--- config.mk ---
export PLATFORM = asap7
export DESIGN_NAME = ps2_scancode_decoder
export DESIGN_NICKNAME = d
export VERILOG_FILES = /design/src/rtl/ps2_scancode_decoder.sv
export SDC_FILE = /design/constraint.sdc
export NUM_CORES = 1
export LEC_CHECK = 0
export BUFFER_PORTS_ARGS = -buffer_cell BUFx2_ASAP7_75t_R
export CAP_MARGIN = 30
export CORE_MARGIN = 1
export CORE_UTILIZATION = 55
export CORNER = TC
export DETAILED_ROUTE_END_ITERATION = 16
export PLACE_DENSITY = 0.8
export RECOVER_POWER = 25
export SYNTH_ARGS = -nofsm -noshare
export SYNTH_HDL_FRONTEND = slang
export SYNTH_SLANG_ARGS = --single-unit
--- constraint.sdc ---
# times in ps, capacitances in fF
create_clock -name CLOCK_50 -period 514 [get_ports CLOCK_50]
set_clock_uncertainty 10 [all_clocks]
set_input_delay 102.8 -clock CLOCK_50 [delete_from_list [all_inputs] [get_ports CLOCK_50]]
set_output_delay 102.8 -clock CLOCK_50 [all_outputs]
set_load 10 [all_outputs]
--- src/rtl/ps2_scancode_decoder.sv ---
// ps2_scancode_decoder: turns PS/2 set-2 byte sequences into single-cycle key events with arrow held state
module ps2_scancode_decoder #(
  parameter int TIMEOUT_CYCLES = 2_500_000
) (
  input  logic       CLOCK_50,
  input  logic       reset,
  input  logic [7:0] received_data,
  input  logic       received_data_en,
  output logic       key_event_valid,
  output logic [7:0] key_code,
  output logic       key_extended,
  output logic       key_released,
  output logic [3:0] arrow_held,
  output logic       seq_timeout
);
  localparam int TW = (TIMEOUT_CYCLES > 2) ? $clog2(TIMEOUT_CYCLES) : 1;
  typedef enum logic [2:0] {IDLE, EXT, BRK, EXT_BRK, PAUSE} state_t;
  state_t state, state_nx;
  logic [2:0] skip, skip_nx;
  logic [TW-1:0] tmr, tmr_nx;
  logic ev, ev_ext, ev_rel, tmo;
  logic [7:0] ev_code;
  logic [3:0] amask, arrow_nx;
  logic is_ign;
  assign is_ign = received_data inside {8'hFA, 8'hAA, 8'hEE, 8'hFE, 8'h00, 8'hFF};
  assign amask = {ev_code == 8'h75, ev_code == 8'h72, ev_code == 8'h6B, ev_code == 8'h74};
  assign arrow_nx = (ev && ev_ext) ? (ev_rel ? arrow_held & ~amask : arrow_held | amask) : arrow_held;
  // next state: a byte always wins over the timeout; prefixes in break states restart as from IDLE
  always_comb begin
    state_nx = state;
    skip_nx = skip;
    tmr_nx = (state == IDLE) ? '0 : tmr + 1'b1;
    ev = 1'b0;
    ev_ext = 1'b0;
    ev_rel = 1'b0;
    ev_code = received_data;
    tmo = 1'b0;
    if (received_data_en) begin
      tmr_nx = '0;
      if (state == PAUSE) begin
        skip_nx = skip - 3'd1;
        if (skip <= 3'd1) begin
          ev = 1'b1;
          ev_code = 8'hE1;
          state_nx = IDLE;
        end
      end else if (is_ign) state_nx = IDLE;
      else if (received_data == 8'hF0) state_nx = (state == EXT) ? EXT_BRK : BRK;
      else if (received_data == 8'hE0) state_nx = EXT;
      else if (received_data == 8'hE1) begin
        state_nx = PAUSE;
        skip_nx = 3'd7;
      end else begin
        ev = 1'b1;
        ev_ext = (state == EXT) || (state == EXT_BRK);
        ev_rel = (state == BRK) || (state == EXT_BRK);
        state_nx = IDLE;
      end
    end else if (state != IDLE && tmr == TW'(TIMEOUT_CYCLES - 1)) begin
      state_nx = IDLE;
      skip_nx = 3'd0;
      tmr_nx = '0;
      tmo = 1'b1;
    end
  end
  // registered state and outputs; event fields hold between events
  always_ff @(posedge CLOCK_50) begin
    if (reset) begin
      state <= IDLE;
      skip <= 3'd0;
      tmr <= '0;
      key_event_valid <= 1'b0;
      key_code <= 8'h00;
      key_extended <= 1'b0;
      key_released <= 1'b0;
      arrow_held <= 4'b0000;
      seq_timeout <= 1'b0;
    end else begin
      state <= state_nx;
      skip <= skip_nx;
      tmr <= tmr_nx;
      key_event_valid <= ev;
      key_code <= ev ? ev_code : key_code;
      key_extended <= ev ? ev_ext : key_extended;
      key_released <= ev ? ev_rel : key_released;
      arrow_held <= arrow_nx;
      seq_timeout <= tmo;
    end
  end
endmodule

# Yosys cells after proc, flatten, opt, wreduce, memory -nomap -nowiden
# Index checks and enable logic that the tools add are counted.
# W data, S select, Z words.
word_totals:
  in_bits: 11
  reg_bits: 44
op_classes:
  muxes: 39
  bitwise: 3
  n_addsub: 2
  magnitude_cmp: 1
  reduce_logical: 13
  eq_ne: 22
op_table:
  columns: ["op", "count"]
  rows:
  - ["$eq A8 B8 Y1 const B", 8]
  - ["$mux W3", 14]
  - ["$eq A8 B7 Y1 const B", 4]
  - ["$mux W8", 3]
  - ["$add A22 B1 Y22 const B", 1]
  - ["$eq A22 B22 Y1 const B", 1]
  - ["$mux W1", 21]
  - ["$logic_not A8 Y1", 1]
  - ["$eq A3 B2 Y1 const B", 2]
  - ["$ne A3 B2 Y1 const B", 2]
  - ["$ne A3 B3 Y1 const B", 2]
  - ["$reduce_bool A6 Y1", 1]
  - ["$reduce_and A5 Y1", 1]
  - ["$and A4 B4 Y4", 1]
  - ["$mux W4", 1]
  - ["$not A4 Y4", 1]
  - ["$or A4 B4 Y4", 1]
  - ["$reduce_or A4 Y1", 1]
  - ["$eq A3 B1 Y1 const B", 1]
  - ["$eq A3 B3 Y1 const B", 1]
  - ["$le A3 B1 Y1 const B", 1]
  - ["$logic_not A3 Y1", 1]
  - ["$ne A3 B1 Y1 const B", 1]
  - ["$reduce_bool A3 Y1", 1]
  - ["6 further kinds", 8]

# Logic depth before layout (Yosys ltp)
# Gate-level depths: netlist of run 1.
depth:
  depth_word: 9
  mapped_depth: 7

# Worst setup path before layout of run 1
# Ideal clock, no wire load.
synth_path:
  kind: "reg2reg"
  startpoint: "reg tmr[0]"
  endpoint: "reg tmr[16]"
  path_stages_with_launch: 7
  arrival_time_ps: 321.6
  required_ps: 489.8
  setup_time_ps: 14.2
  n_path_buf: 1
  slack_ps: 168.1
  cell_sequence: "DFFHQNx1 > OR5x1 > BUFx3 > OR5x1 > OR5x1 > XOR2x2 > AND2x4"
synth_between:
  elab_chain_cells: 3
  elab_cells_between_ends: 4
synth_lines:
  columns: ["item", "line_no", "text"]
  rows:
  - ["from (decl)", "20", "logic [TW-1:0] tmr, tmr_nx;"]
  - ["from (signal assigned)", "81", "tmr <= tmr_nx;"]
  - ["branches (longest 3 deep; another with $add A22 B1 Y22)", null, null]
# Parallel ways; which one is timed is not known.
# A chain may end at the register's enable or synchronous reset.

# Worst setup path in the final report of run 1
# Same ends and word-level chain as after synthesis.

==> results of run 1 <==
[worst max path at each step]
stage                               end  slack, ps              start  cells after the start
5_1_grt              tmr[16]$_SDFF_PP0_        129  tmr[0]$_SDFF_PP0_                      5
4_1_cts              tmr[16]$_SDFF_PP0_        139  tmr[0]$_SDFF_PP0_                      5
3_3_place_gp   key_code[2]$_SDFFE_PP0P_        130   received_data[4]                      6
2_1_floorplan        tmr[16]$_SDFF_PP0_        168  tmr[0]$_SDFF_PP0_                      6
6_report             tmr[16]$_SDFF_PP0_        139  tmr[0]$_SDFF_PP0_                      5
3_5_place_dp   key_code[3]$_SDFFE_PP0P_        126   received_data[4]                      6
[power groups by stage]
stage	clock network (uW)	logic (uW)	registers, uW
2_1_floorplan	0	17.0	107
3_3_place_gp	0	20.9	107
3_5_place_dp	0	21.0	107
4_1_cts	53.9	21.0	103
5_1_grt	56.5	21.9	103
6_report	52.9	21.0	103
[state kept, by name (all words and copies together), names as in the netlist]
name	flops
arrow_held	4
key_code	8
key_event_valid	1
key_extended	1
key_released	1
seq_timeout	1
skip	3
state	3
tmr	22
[placed cells by master (no fill, tap or decap), types with 7 or more instances in the layout]
cell,netlist,layout
OR2x2,7,7
DFFHQNx1,44,44
AO21x1,11,11
NAND2x1,16,16
INVx1,39,39
NOR2x1,7,7
AND2x2,10,10
OA211x2,11,11
AND3x2,7,7
AND4x1,10,10
OA21x2,7,7
OR3x1,9,9
BUFx2,10,32
AND3x1,14,14
OR4x1,12,12
[routing by layer]
| metal | GRT usage, % | up-vias | part of all wire [%] |
|---|---|---|---|
| M7 | 0 | - | 0 |
| M6 | 0 | 0 | 0 |
| M5 | 2.29 | 0 | 3.0 |
| M4 | 2.07 | 26 | 9.1 |
| M3 | 12.1 | 127 | 43 |
| M2 | 18.4 | 1245 | 44 |
| M1 | - | 959 | - |
[layout make-up]
| class | instances | share of cell area (%) |
|---|---|---|
| multi-input cells | 164 | 47.9 |
| flip-flops and latches | 44 | 35.6 |
| repair buffers | 26 | 5.25 |
| inverters | 39 | 4.73 |
| well taps | 56 | 4.53 |
| clock buffers | 7 | 1.78 |
| clock inverters | 1 | 0.202 |
[worst max-delay path: stages (launching register included)]
cell and delay, ps:
DFFHQNx1 75, OR5x1 70, OR5x1 73, OR5x1 71
XOR2x2 44, AND2x4 18
[per-stage QoR]
stage	instance area (um^2)	worst slack, ps	power, uW	std cells
6_report	36.1	139	177	337
5_1_grt	36.1	129	181	337
4_1_cts	36.1	139	177	337
3_5_place_dp	35.4	126	128	329
3_3_place_gp	35.4	130	128	329
2_1_floorplan	32.8	168	124	259
[cells by family after synthesis]
group | count (synthesis) | share of synthesized area [%]
flops | 44 | 39.1
xor+xnor | 4 | 1.96
buf+inv | 51 | 8.14
simple gates | 107 | 31.8
compound gates | 53 | 18.9
==> results.md, run 1 <==
* Hold Crit Start: tmr[4]$_SDFF_PP0_
* Syn nets at 270
* Hold Path Depth at 2
* Share of layout cells above drive strength 1 at 30.6%
* Pwr/cell area at about 5000 mW/mm^2
* Setup Viol. Count Final at 0
* Yosys warning count at 1
* Status: completed
* Switch share at a little over a quarter
* Worst R2R End: tmr[16]$_SDFF_PP0_
* Clock power share at between 30% and 40%
* Core Box Area at approximately 58 um^2
* Crit path DAT at about 410 ps
* DR iter-0 viols at 57
* Wire length per cell at 1.56 um
* Post-layout min period at 375 ps
* Top cells by area, synth: DFFHQNx1, INVx1, NAND2x1, OA211x2, AND3x1
* Post-DP HPWL at 386 um
* CTS H-tree lvls at 2
* Most instantiated cells after synthesis: DFFHQNx1, INVx1, NAND2x1
* ANT nets after route at 0
* Layout Utilization at slightly above 60%
* Number of I/O port buffers at 26
* Worst EP required at around 550 ps
* Fin crit share at 72.9%
* Length of routed wiring on M2 at ~230 um
* CTS sink count at 44
* Setup crit end kind: flip-flop
* Most common cell in the netlist: DFFHQNx1
* Footprint of the multi-input gates at 17.3 um^2
* FMAX at about 2.7 GHz
* DRC viols at 0
* Avg Vias per Cell at ~7.0
* Max_slew headroom at between 70% and 80%
* Asr flop ratio synth at 0%
* Crit path launch type: flip-flop
* Ports at 27
* Slew Viols, Final at 0
* Combinational Power Share at between 10% and 20%
* Top-area cell type share of the netlist area at approximately two fifths
* First-pass GRT wire length at 917 um
* Flop pwr share at between 50% and 60%
* Gr usage total at under 10%
* R2r setup slk at roughly 140 ps
* Post-CTS Setup Repair Bufs at 0
* Seq/Total Area, Yosys at between 30% and 40%
* Yosys cell types at 31
* Skew-Pair Late Insertion Delay at approximately 55 ps
* RSZ-0062 raised after global routing: no
* Initial Utilization at between 50% and 60%
* Worst-case reg-to-reg path depth at 5
* Total CTS buffers at 5
* Die Wd at roughly 9.7 um
* Net Switching at 46.9 uW
* Post-cts gate resize count at 0
* Hold WC Path Type: flip-flop to flip-flop
* Least-Margin Pin Slew at slightly above 90 ps
* Diode count at 0
* Area leader, netlist: DFFHQNx1
* WL M3 at ~230 um
* CTS clk-pin slew, worst paths at 39 ps
* Final hold slack at roughly 54 ps
* FF+latch count, synth at 44
* TritonCTS clock tree: built
* Final TNS setup at 0 ps
* Top_reg_cell synth: DFFHQNx1
* Final Wtd Congestion at around 0.56
* DR vias at approximately 2.4k
* CP max FO at 8
* CTS max path bufs at 2
* Cell Area, Synth at roughly 33 um^2
* Hold_buf cts at 0
* Final Hold Vio Count at 0
* Synth-to-Final Area Change at 10.0%
* Clock root buffer: BUFx2
* Grt ovf at 0
* Peak VDD IR at 1.22 mV
* Largest net degree at the start of global routing at 18
* Crit Path Class: flip-flop to flip-flop
* Die area at 94.5 um^2
* Die Span Y at 9.72 um
* Cells after Synth at 259
* MaxCap Viol Count at 0
* FF/Latch Area at 12.8 um^2
* WL M4 at 48 um
* Average size of a mapped cell at approximately 0.13 um^2
* Hold EP: tmr[4]$_SDFF_PP0_
* RR Startpoint: tmr[0]$_SDFF_PP0_
* Pleak at 0.0312 uW
* Vias in the first global route at roughly 2.1k
* Int Pwr at approximately 130 uW
* WL final at between 500 and 600 um
* NumNets Final at just under 300
* Fillers at 310
* DR pass1 iterations at 4
* Row cnt at 28
Note: power is estimated with default switching activity, not from simulation.
==> run 2: changes to the inputs <==
==> constraint.sdc (replaced) <==
# times in ps, capacitances in fF
create_clock -name CLOCK_50 -period 393 [get_ports CLOCK_50]
set_clock_uncertainty 10 [all_clocks]
set_input_delay 78.6 -clock CLOCK_50 [delete_from_list [all_inputs] [get_ports CLOCK_50]]
set_output_delay 78.6 -clock CLOCK_50 [all_outputs]
set_load 10 [all_outputs]
==> results.md, run 2 (synthesis results as in run 1) <==
* Flop pwr share at 57.9% (-0.2 points)
* Initial Utilization at 56.6% (unchanged)
* Status: completed
* Fillers at 312 (+0.65%)
* Die Span Y at 9.72 um (unchanged)
* Non-filler cells, final at 340 (+0.89%)
* Top flop regs: tmr x22, key_code x8, arrow_held x4
* Post-CTS Setup Repair Bufs at 0 (unchanged)
* CTS max path bufs at 2 (unchanged)
* Pwr/cell area at 6380 mW/mm^2 (+30%)
* Final Hold Vio Count at 0 (unchanged)
* Die area at 94.5 um^2 (unchanged)
* Setup crit end kind: flip-flop
* Grt ovf at 0 (unchanged)
* R2r setup slk at 33 ps (-106 ps)
* Crit-path cells: OR5x1 > OR5x1 > OR5x1 > XOR2x2 > AND2x4
* Crit Path Class: flip-flop to flip-flop
* Gr usage total at 7.21% (+0.081 points)
* Number of I/O port buffers at 26 (unchanged)
* Total CTS buffers at 5 (unchanged)
* Length of routed wiring on M2 at 253 um (+8.6%)
* Post-cts gate resize count at 0 (unchanged)
* Total Power at 232 uW (+31%)
* Avg Vias per Cell at 6.85 (-2.0%)
* Most common cell after layout, fill and taps aside: DFFHQNx1
* Core Box Area at 58.0 um^2 (unchanged)
* Synth-to-Final Area Change at 10.8%
* Clock power share at 30.1% (about the same)
* CP max FO at 7 (-1)
* Skew-Pair Late Insertion Delay at 56 ps (about the same)
* Largest register FFs at 22 (unchanged)
* Int Pwr at 170 uW (+31%)
* Pre-CTS WS at 40.4 ps (-85.4 ps)
* Switch share at 26.7% (+0.12 points)
* DR vias at 2330 (-1.1%)
* Footprint of the multi-input gates at 17.3 um^2 (unchanged)
* Hold_buf cts at 0 (unchanged)
* Post-DP HPWL at 396 um (+2.6%)
* WL M4 at 36 um (-25%)
* Share of layout cells above drive strength 1 at 31.3% (+0.73 points)
* Slew Viols, Final at 0 (unchanged)
* Peak VDD IR at 1.41 mV (+16%)
* Worst R2R End: tmr[16]$_SDFF_PP0_
* Crit path to: tmr[16]$_SDFF_PP0_
* Final TNS setup at 0 ps (unchanged)
* DR pass1 iterations at 3 (-1)
* Net Switching at 61.8 uW (+32%)
* Max_slew headroom at 72.5% (+0.81 points)
* Slowest-stage cell, CP: DFFHQNx1
* CTS sink count at 44 (unchanged)
* Least-Margin Pin Slew at 87.9 ps (-2.59 ps)
* Final Wtd Congestion at 0.574 (+2.7%)
* Wire length per cell at 1.59 um (+1.9%)
* WL final at 542 um (+2.8%)
* Pleak at 0.0317 uW (+1.4%)
* MaxCap Viol Count at 0 (unchanged)
* ANT nets after route at 0 (unchanged)
* FF/Latch Area at 12.8 um^2 (unchanged)
* Setup WS post-layout at 33.5 ps (-106 ps)
* DR iter-0 viols at 56 (-1.8%)
* NumNets Final at 294 (+1.0%)
* RR Startpoint: tmr[0]$_SDFF_PP0_
* DRC viols at 0 (unchanged)
* Crit path DAT at 395 ps (-14 ps)
* First-pass GRT wire length at 923 um (+0.65%)
* CP dominant cell by count: OR5x1
* WL M3 at 230 um (+0.88%)
* Fin crit share at 91.5% (+19 points)
* Setup Viol. Count Final at 0 (unchanged)
* Post-layout min period at 360 ps (-15.4 ps)
* Hold WC Path Type: input port to flip-flop
* Final hold slack at 42.6 ps (-11.0 ps)
* Dpl cells at 332 (+0.91%)
* Worst EP required at 428 ps (-120 ps)
* Die Wd at 9.72 um (unchanged)
* Most frequent cells in the layout: DFFHQNx1, INVx1, BUFx2
* Clock root buffer: BUFx2
* Delay of the slowest critical-path stage at 74 ps (about the same)
* Largest net degree at the start of global routing at 18 (unchanged)
* Vias in the first global route at 2087 (-1.4%)
* Row cnt at 28 (unchanged)
* CTS H-tree lvls at 2 (unchanged)
* Worst-case reg-to-reg path depth at 5 (unchanged)
* TritonCTS clock tree: built
* Diode count at 0 (unchanged)
* FMAX at 2.78 GHz (+4.3%)
* CTS clk-pin slew, worst paths at 39 ps (about the same)
* RSZ-0062 raised after global routing: no
* Ports at 27 (unchanged)
* Combinational Power Share at 12.0% (about the same)
* Crit path launch type: flip-flop
* Largest Register: tmr
* Crit. Startpoint: tmr[0]$_SDFF_PP0_
==> run 2: cell types whose count changed in the layout (fill, tap and decap cells not counted) <==
cell	before	now
BUFx2	32	33
BUFx3	0	2
==> run 2: how the worst min path moves through the flow <==
stage                     slack, ps                    endpoint              start  cells past startpoint
final                            43  key_event_valid$_SDFF_PP0_              reset                      2
after CTS                        41  key_event_valid$_SDFF_PP0_              reset                      2
after floorplan                  53           tmr[4]$_SDFF_PP0_  tmr[4]$_SDFF_PP0_                      2
after global routing             41  key_event_valid$_SDFF_PP0_              reset                      2
after detailed placement         56           tmr[4]$_SDFF_PP0_  tmr[4]$_SDFF_PP0_                      2
after global placement           55           tmr[4]$_SDFF_PP0_  tmr[4]$_SDFF_PP0_                      2
==> run 2: through the flow <==
stage	util (%)	area, um^2
after global routing	62.7	36.3
after global placement	61.4	35.6
after CTS	62.7	36.3
after detailed placement	61.4	35.6
final	62.7	36.3
after floorplan	-	32.8
==> run 2: final cells by class <==
type / instances / share of cell area, %
Clock inverter: 1 / 0.201
Multi-Input combinational cell: 164 / 47.6
Inverter: 39 / 4.70
Sequential cell: 44 / 35.3
Clock buffer: 7 / 1.77
Tap cell: 56 / 4.50
Timing Repair Buffer: 29 / 5.90
==> run 2: per-layer routing <==
| metal | share of wire, % | up-vias | track usage, % |
|---|---|---|---|
| M4 | 6.6 | 25 | 2.15 |
| M7 | 0 | - | 0 |
| M3 | 42 | 102 | 11.8 |
| M1 | - | 965 | - |
| M2 | 47 | 1238 | 18.7 |
| M6 | 0 | 0 | 0 |
| M5 | 3.9 | 0 | 2.86 |
==> run 2: critical path: cells and delay by family, from the launching register on <==
| family | cells | cell delay, ps |
|---|---|---|
| flops | 1 | 74 |
| simple gates | 4 | 220 |
| xor+xnor | 1 | 44 |
==> run 2: power groups by stage <==
stage	registers (uW)	clock network, uW	logic [uW]
after CTS	134	70.4	27.9
after detailed placement	140	0	27.8
after global placement	140	0	27.6
final	134	69.6	27.8
after floorplan	140	0	22.2
after global routing	134	74.4	29.0
==> run 3: changes to the inputs <==
--- a/constraint.sdc
+++ b/constraint.sdc
@@ -3,4 +3,4 @@
 set_clock_uncertainty 10 [all_clocks]
 set_input_delay 78.6 -clock CLOCK_50 [delete_from_list [all_inputs] [get_ports CLOCK_50]]
 set_output_delay 78.6 -clock CLOCK_50 [all_outputs]
-set_load 10 [all_outputs]
+set_load 2 [all_outputs]
==> results.md, run 3 (synthesis results as in run 1) <==
* Global Route M2 Usage at 18.7% (unchanged)
* Setup Viol. Count Final at 0 (unchanged)
* DR vias at 2330 (unchanged)
* DR pass1 iterations at 3 (unchanged)
* Ports at 27 (unchanged)
* Worst EP required at 428 ps (about the same)
* FMAX at 2.78 GHz (unchanged)
* Largest register FFs at 22 (unchanged)
* Wire length per cell at 1.59 um (unchanged)
* Fin crit share at 91.5% (unchanged)
* Final Wtd Congestion at 0.574 (unchanged)
* Max_slew headroom at 72.5% (about the same)
* Number of I/O port buffers at 26 (unchanged)
* Status: completed
* CTS max path bufs at 2 (unchanged)
* Crit-path cells: OR5x1 > OR5x1 > OR5x1 > XOR2x2 > AND2x4
* M3 Usage GRT at 11.8% (unchanged)
* First-pass GRT wire length at 923 um (unchanged)
* MaxCap Viol Count at 0 (unchanged)
* GRT busiest layer: M2
* CP dominant cell by count: OR5x1
* DRC viols at 0 (unchanged)
* Final Hold Vio Count at 0 (unchanged)
* Diode count at 0 (unchanged)
* Largest Register: tmr
* Grt M4 use at 2.15% (unchanged)
* Net Switching at 55.6 uW (-10%)
* CTS sink count at 44 (unchanged)
* Skew-Pair Late Insertion Delay at 56 ps (about the same)
* Int Pwr at 170 uW (about the same)
* Delay of the slowest critical-path stage at 74 ps (about the same)
* CTS clk-pin slew, worst paths at 39 ps (about the same)
* CP max FO at 7 (unchanged)
* Initial Utilization at 56.6% (unchanged)
* Post-layout min period at 360 ps (unchanged)
* Clock root buffer: BUFx2
* Switch share at 24.7% (-2.0 points)
* Die area at 94.5 um^2 (unchanged)
* Top flop regs: tmr x22, key_code x8, arrow_held x4
* Post-cts gate resize count at 0 (unchanged)
* Core Box Area at 58.0 um^2 (unchanged)
* Most frequent cells in the layout: DFFHQNx1, INVx1, BUFx2
* Share of layout cells above drive strength 1 at 31.3% (unchanged)
* Avg Vias per Cell at 6.85 (unchanged)
* Crit path DAT at 395 ps (about the same)
* Vias in the first global route at 2087 (unchanged)
* Gr usage total at 7.21% (unchanged)
* Flop pwr share at 59.5% (+1.6 points)
* Clock power share at 30.9% (+0.8 points)
* Grt ovf at 0 (unchanged)
* Die Span Y at 9.72 um (unchanged)
* Pwr/cell area at 6200 mW/mm^2 (-2.7%)
* Most common cell after layout, fill and taps aside: DFFHQNx1
* Setup crit end kind: flip-flop
* Peak VDD IR at 1.41 mV (-0.42%)
* Pleak at 0.0317 uW (+0.21%)
* Setup WS post-layout at 33.5 ps (unchanged)
* Combinational Power Share at 9.6% (-2.4 points)
* Crit path launch type: flip-flop
* CTS H-tree lvls at 2 (unchanged)
* Row cnt at 28 (unchanged)
* Total CTS buffers at 5 (unchanged)
* Least-Margin Pin Slew at 87.9 ps (+0.00728 ps)
* Slowest-stage cell, CP: DFFHQNx1
* Slew Viols, Final at 0 (unchanged)
* Post-CTS Setup Repair Bufs at 0 (unchanged)
* Hold_buf cts at 0 (unchanged)
* Die Wd at 9.72 um (unchanged)
* Synth-to-Final Area Change at 10.8% (about the same)
* Post-DP HPWL at 396 um (unchanged)
* Hold WC Path Type: input port to flip-flop
* ANT nets after route at 0 (unchanged)
* Crit Path Class: flip-flop to flip-flop
* TritonCTS clock tree: built
* Final TNS setup at 0 ps (unchanged)
* WL final at 542 um (unchanged)
* DR iter-0 viols at 56 (unchanged)
* NumNets Final at 294 (unchanged)
* Pre-CTS WS at 40.4 ps (unchanged)
* RSZ-0062 raised after global routing: no
* Largest net degree at the start of global routing at 18 (unchanged)
-- run 3: changes by cell type in the layout (fill, tap and decap cells not counted) --
cell / previous run / this run
BUFx2: 33 / 32
BUFx3: 2 / 3
-- run 3: worst max-delay path, delay by kind of cell, from the launching register on --
kind	cells	cell delay, ps
flip-flops	1	74
XOR/XNOR	1	44
AND/OR/NAND/NOR	4	220
-- run 3: power by group through the flow --
stage	registers, uW	logic [uW]	clock network (uW)
4_1_cts	134	21.6	70.4
2_1_floorplan	140	16.0	0
3_3_place_gp	140	21.3	0
6_report	134	21.6	69.6
5_1_grt	134	22.8	74.4
3_5_place_dp	140	21.5	0
-- run 3: path summary, 6_finish.rpt --
| path | startpoint | to | slack, ps | cells past startpoint |
|---|---|---|---|---|
| setup / recovery | tmr[0]$_SDFF_PP0_ | tmr[16]$_SDFF_PP0_ | 33 | 5 |
| setup reg to reg | tmr[0]$_SDFF_PP0_ | tmr[16]$_SDFF_PP0_ | 33 | 5 |
| hold / removal | reset | key_event_valid$_SDFF_PP0_ | 43 | 2 |
| hold reg to reg | tmr[4]$_SDFF_PP0_ | tmr[4]$_SDFF_PP0_ | 54 | 2 |
-- run 3: through the flow --
| stage | total power [uW] | area [um^2] | util (%) | hold WS (ps) | instances |
|---|---|---|---|---|---|
| 6_report | 225 | 36.3 | 62.7 | 42.6 | 340 |
| 4_1_cts | 226 | 36.3 | 62.7 | 40.9 | 340 |
| 3_3_place_gp | 162 | 35.6 | 61.4 | 55.3 | 332 |
| 2_1_floorplan | 156 | 32.8 | - | 53.4 | 259 |
| 3_5_place_dp | 162 | 35.6 | 61.4 | 55.6 | 332 |
| 5_1_grt | 231 | 36.3 | 62.7 | 40.8 | 340 |
-- run 3: layout make-up --
type                    instances  area (um^2)
flip-flops and latches         44         12.8
inverters                      39         1.71
clock inverters                 1       0.0729
well taps                      56         1.63
multi-input cells             164         17.3
repair buffers                 29         2.16
clock buffers                   7        0.642
fillers                       311         21.6
-- run 3: routing by layer --
layer  vias up  wire length (um)
M5           0                21
M3         102               230
M1         965                 -
M4          25                36
M6           0                 0
M7           -                 0
M2        1238               253
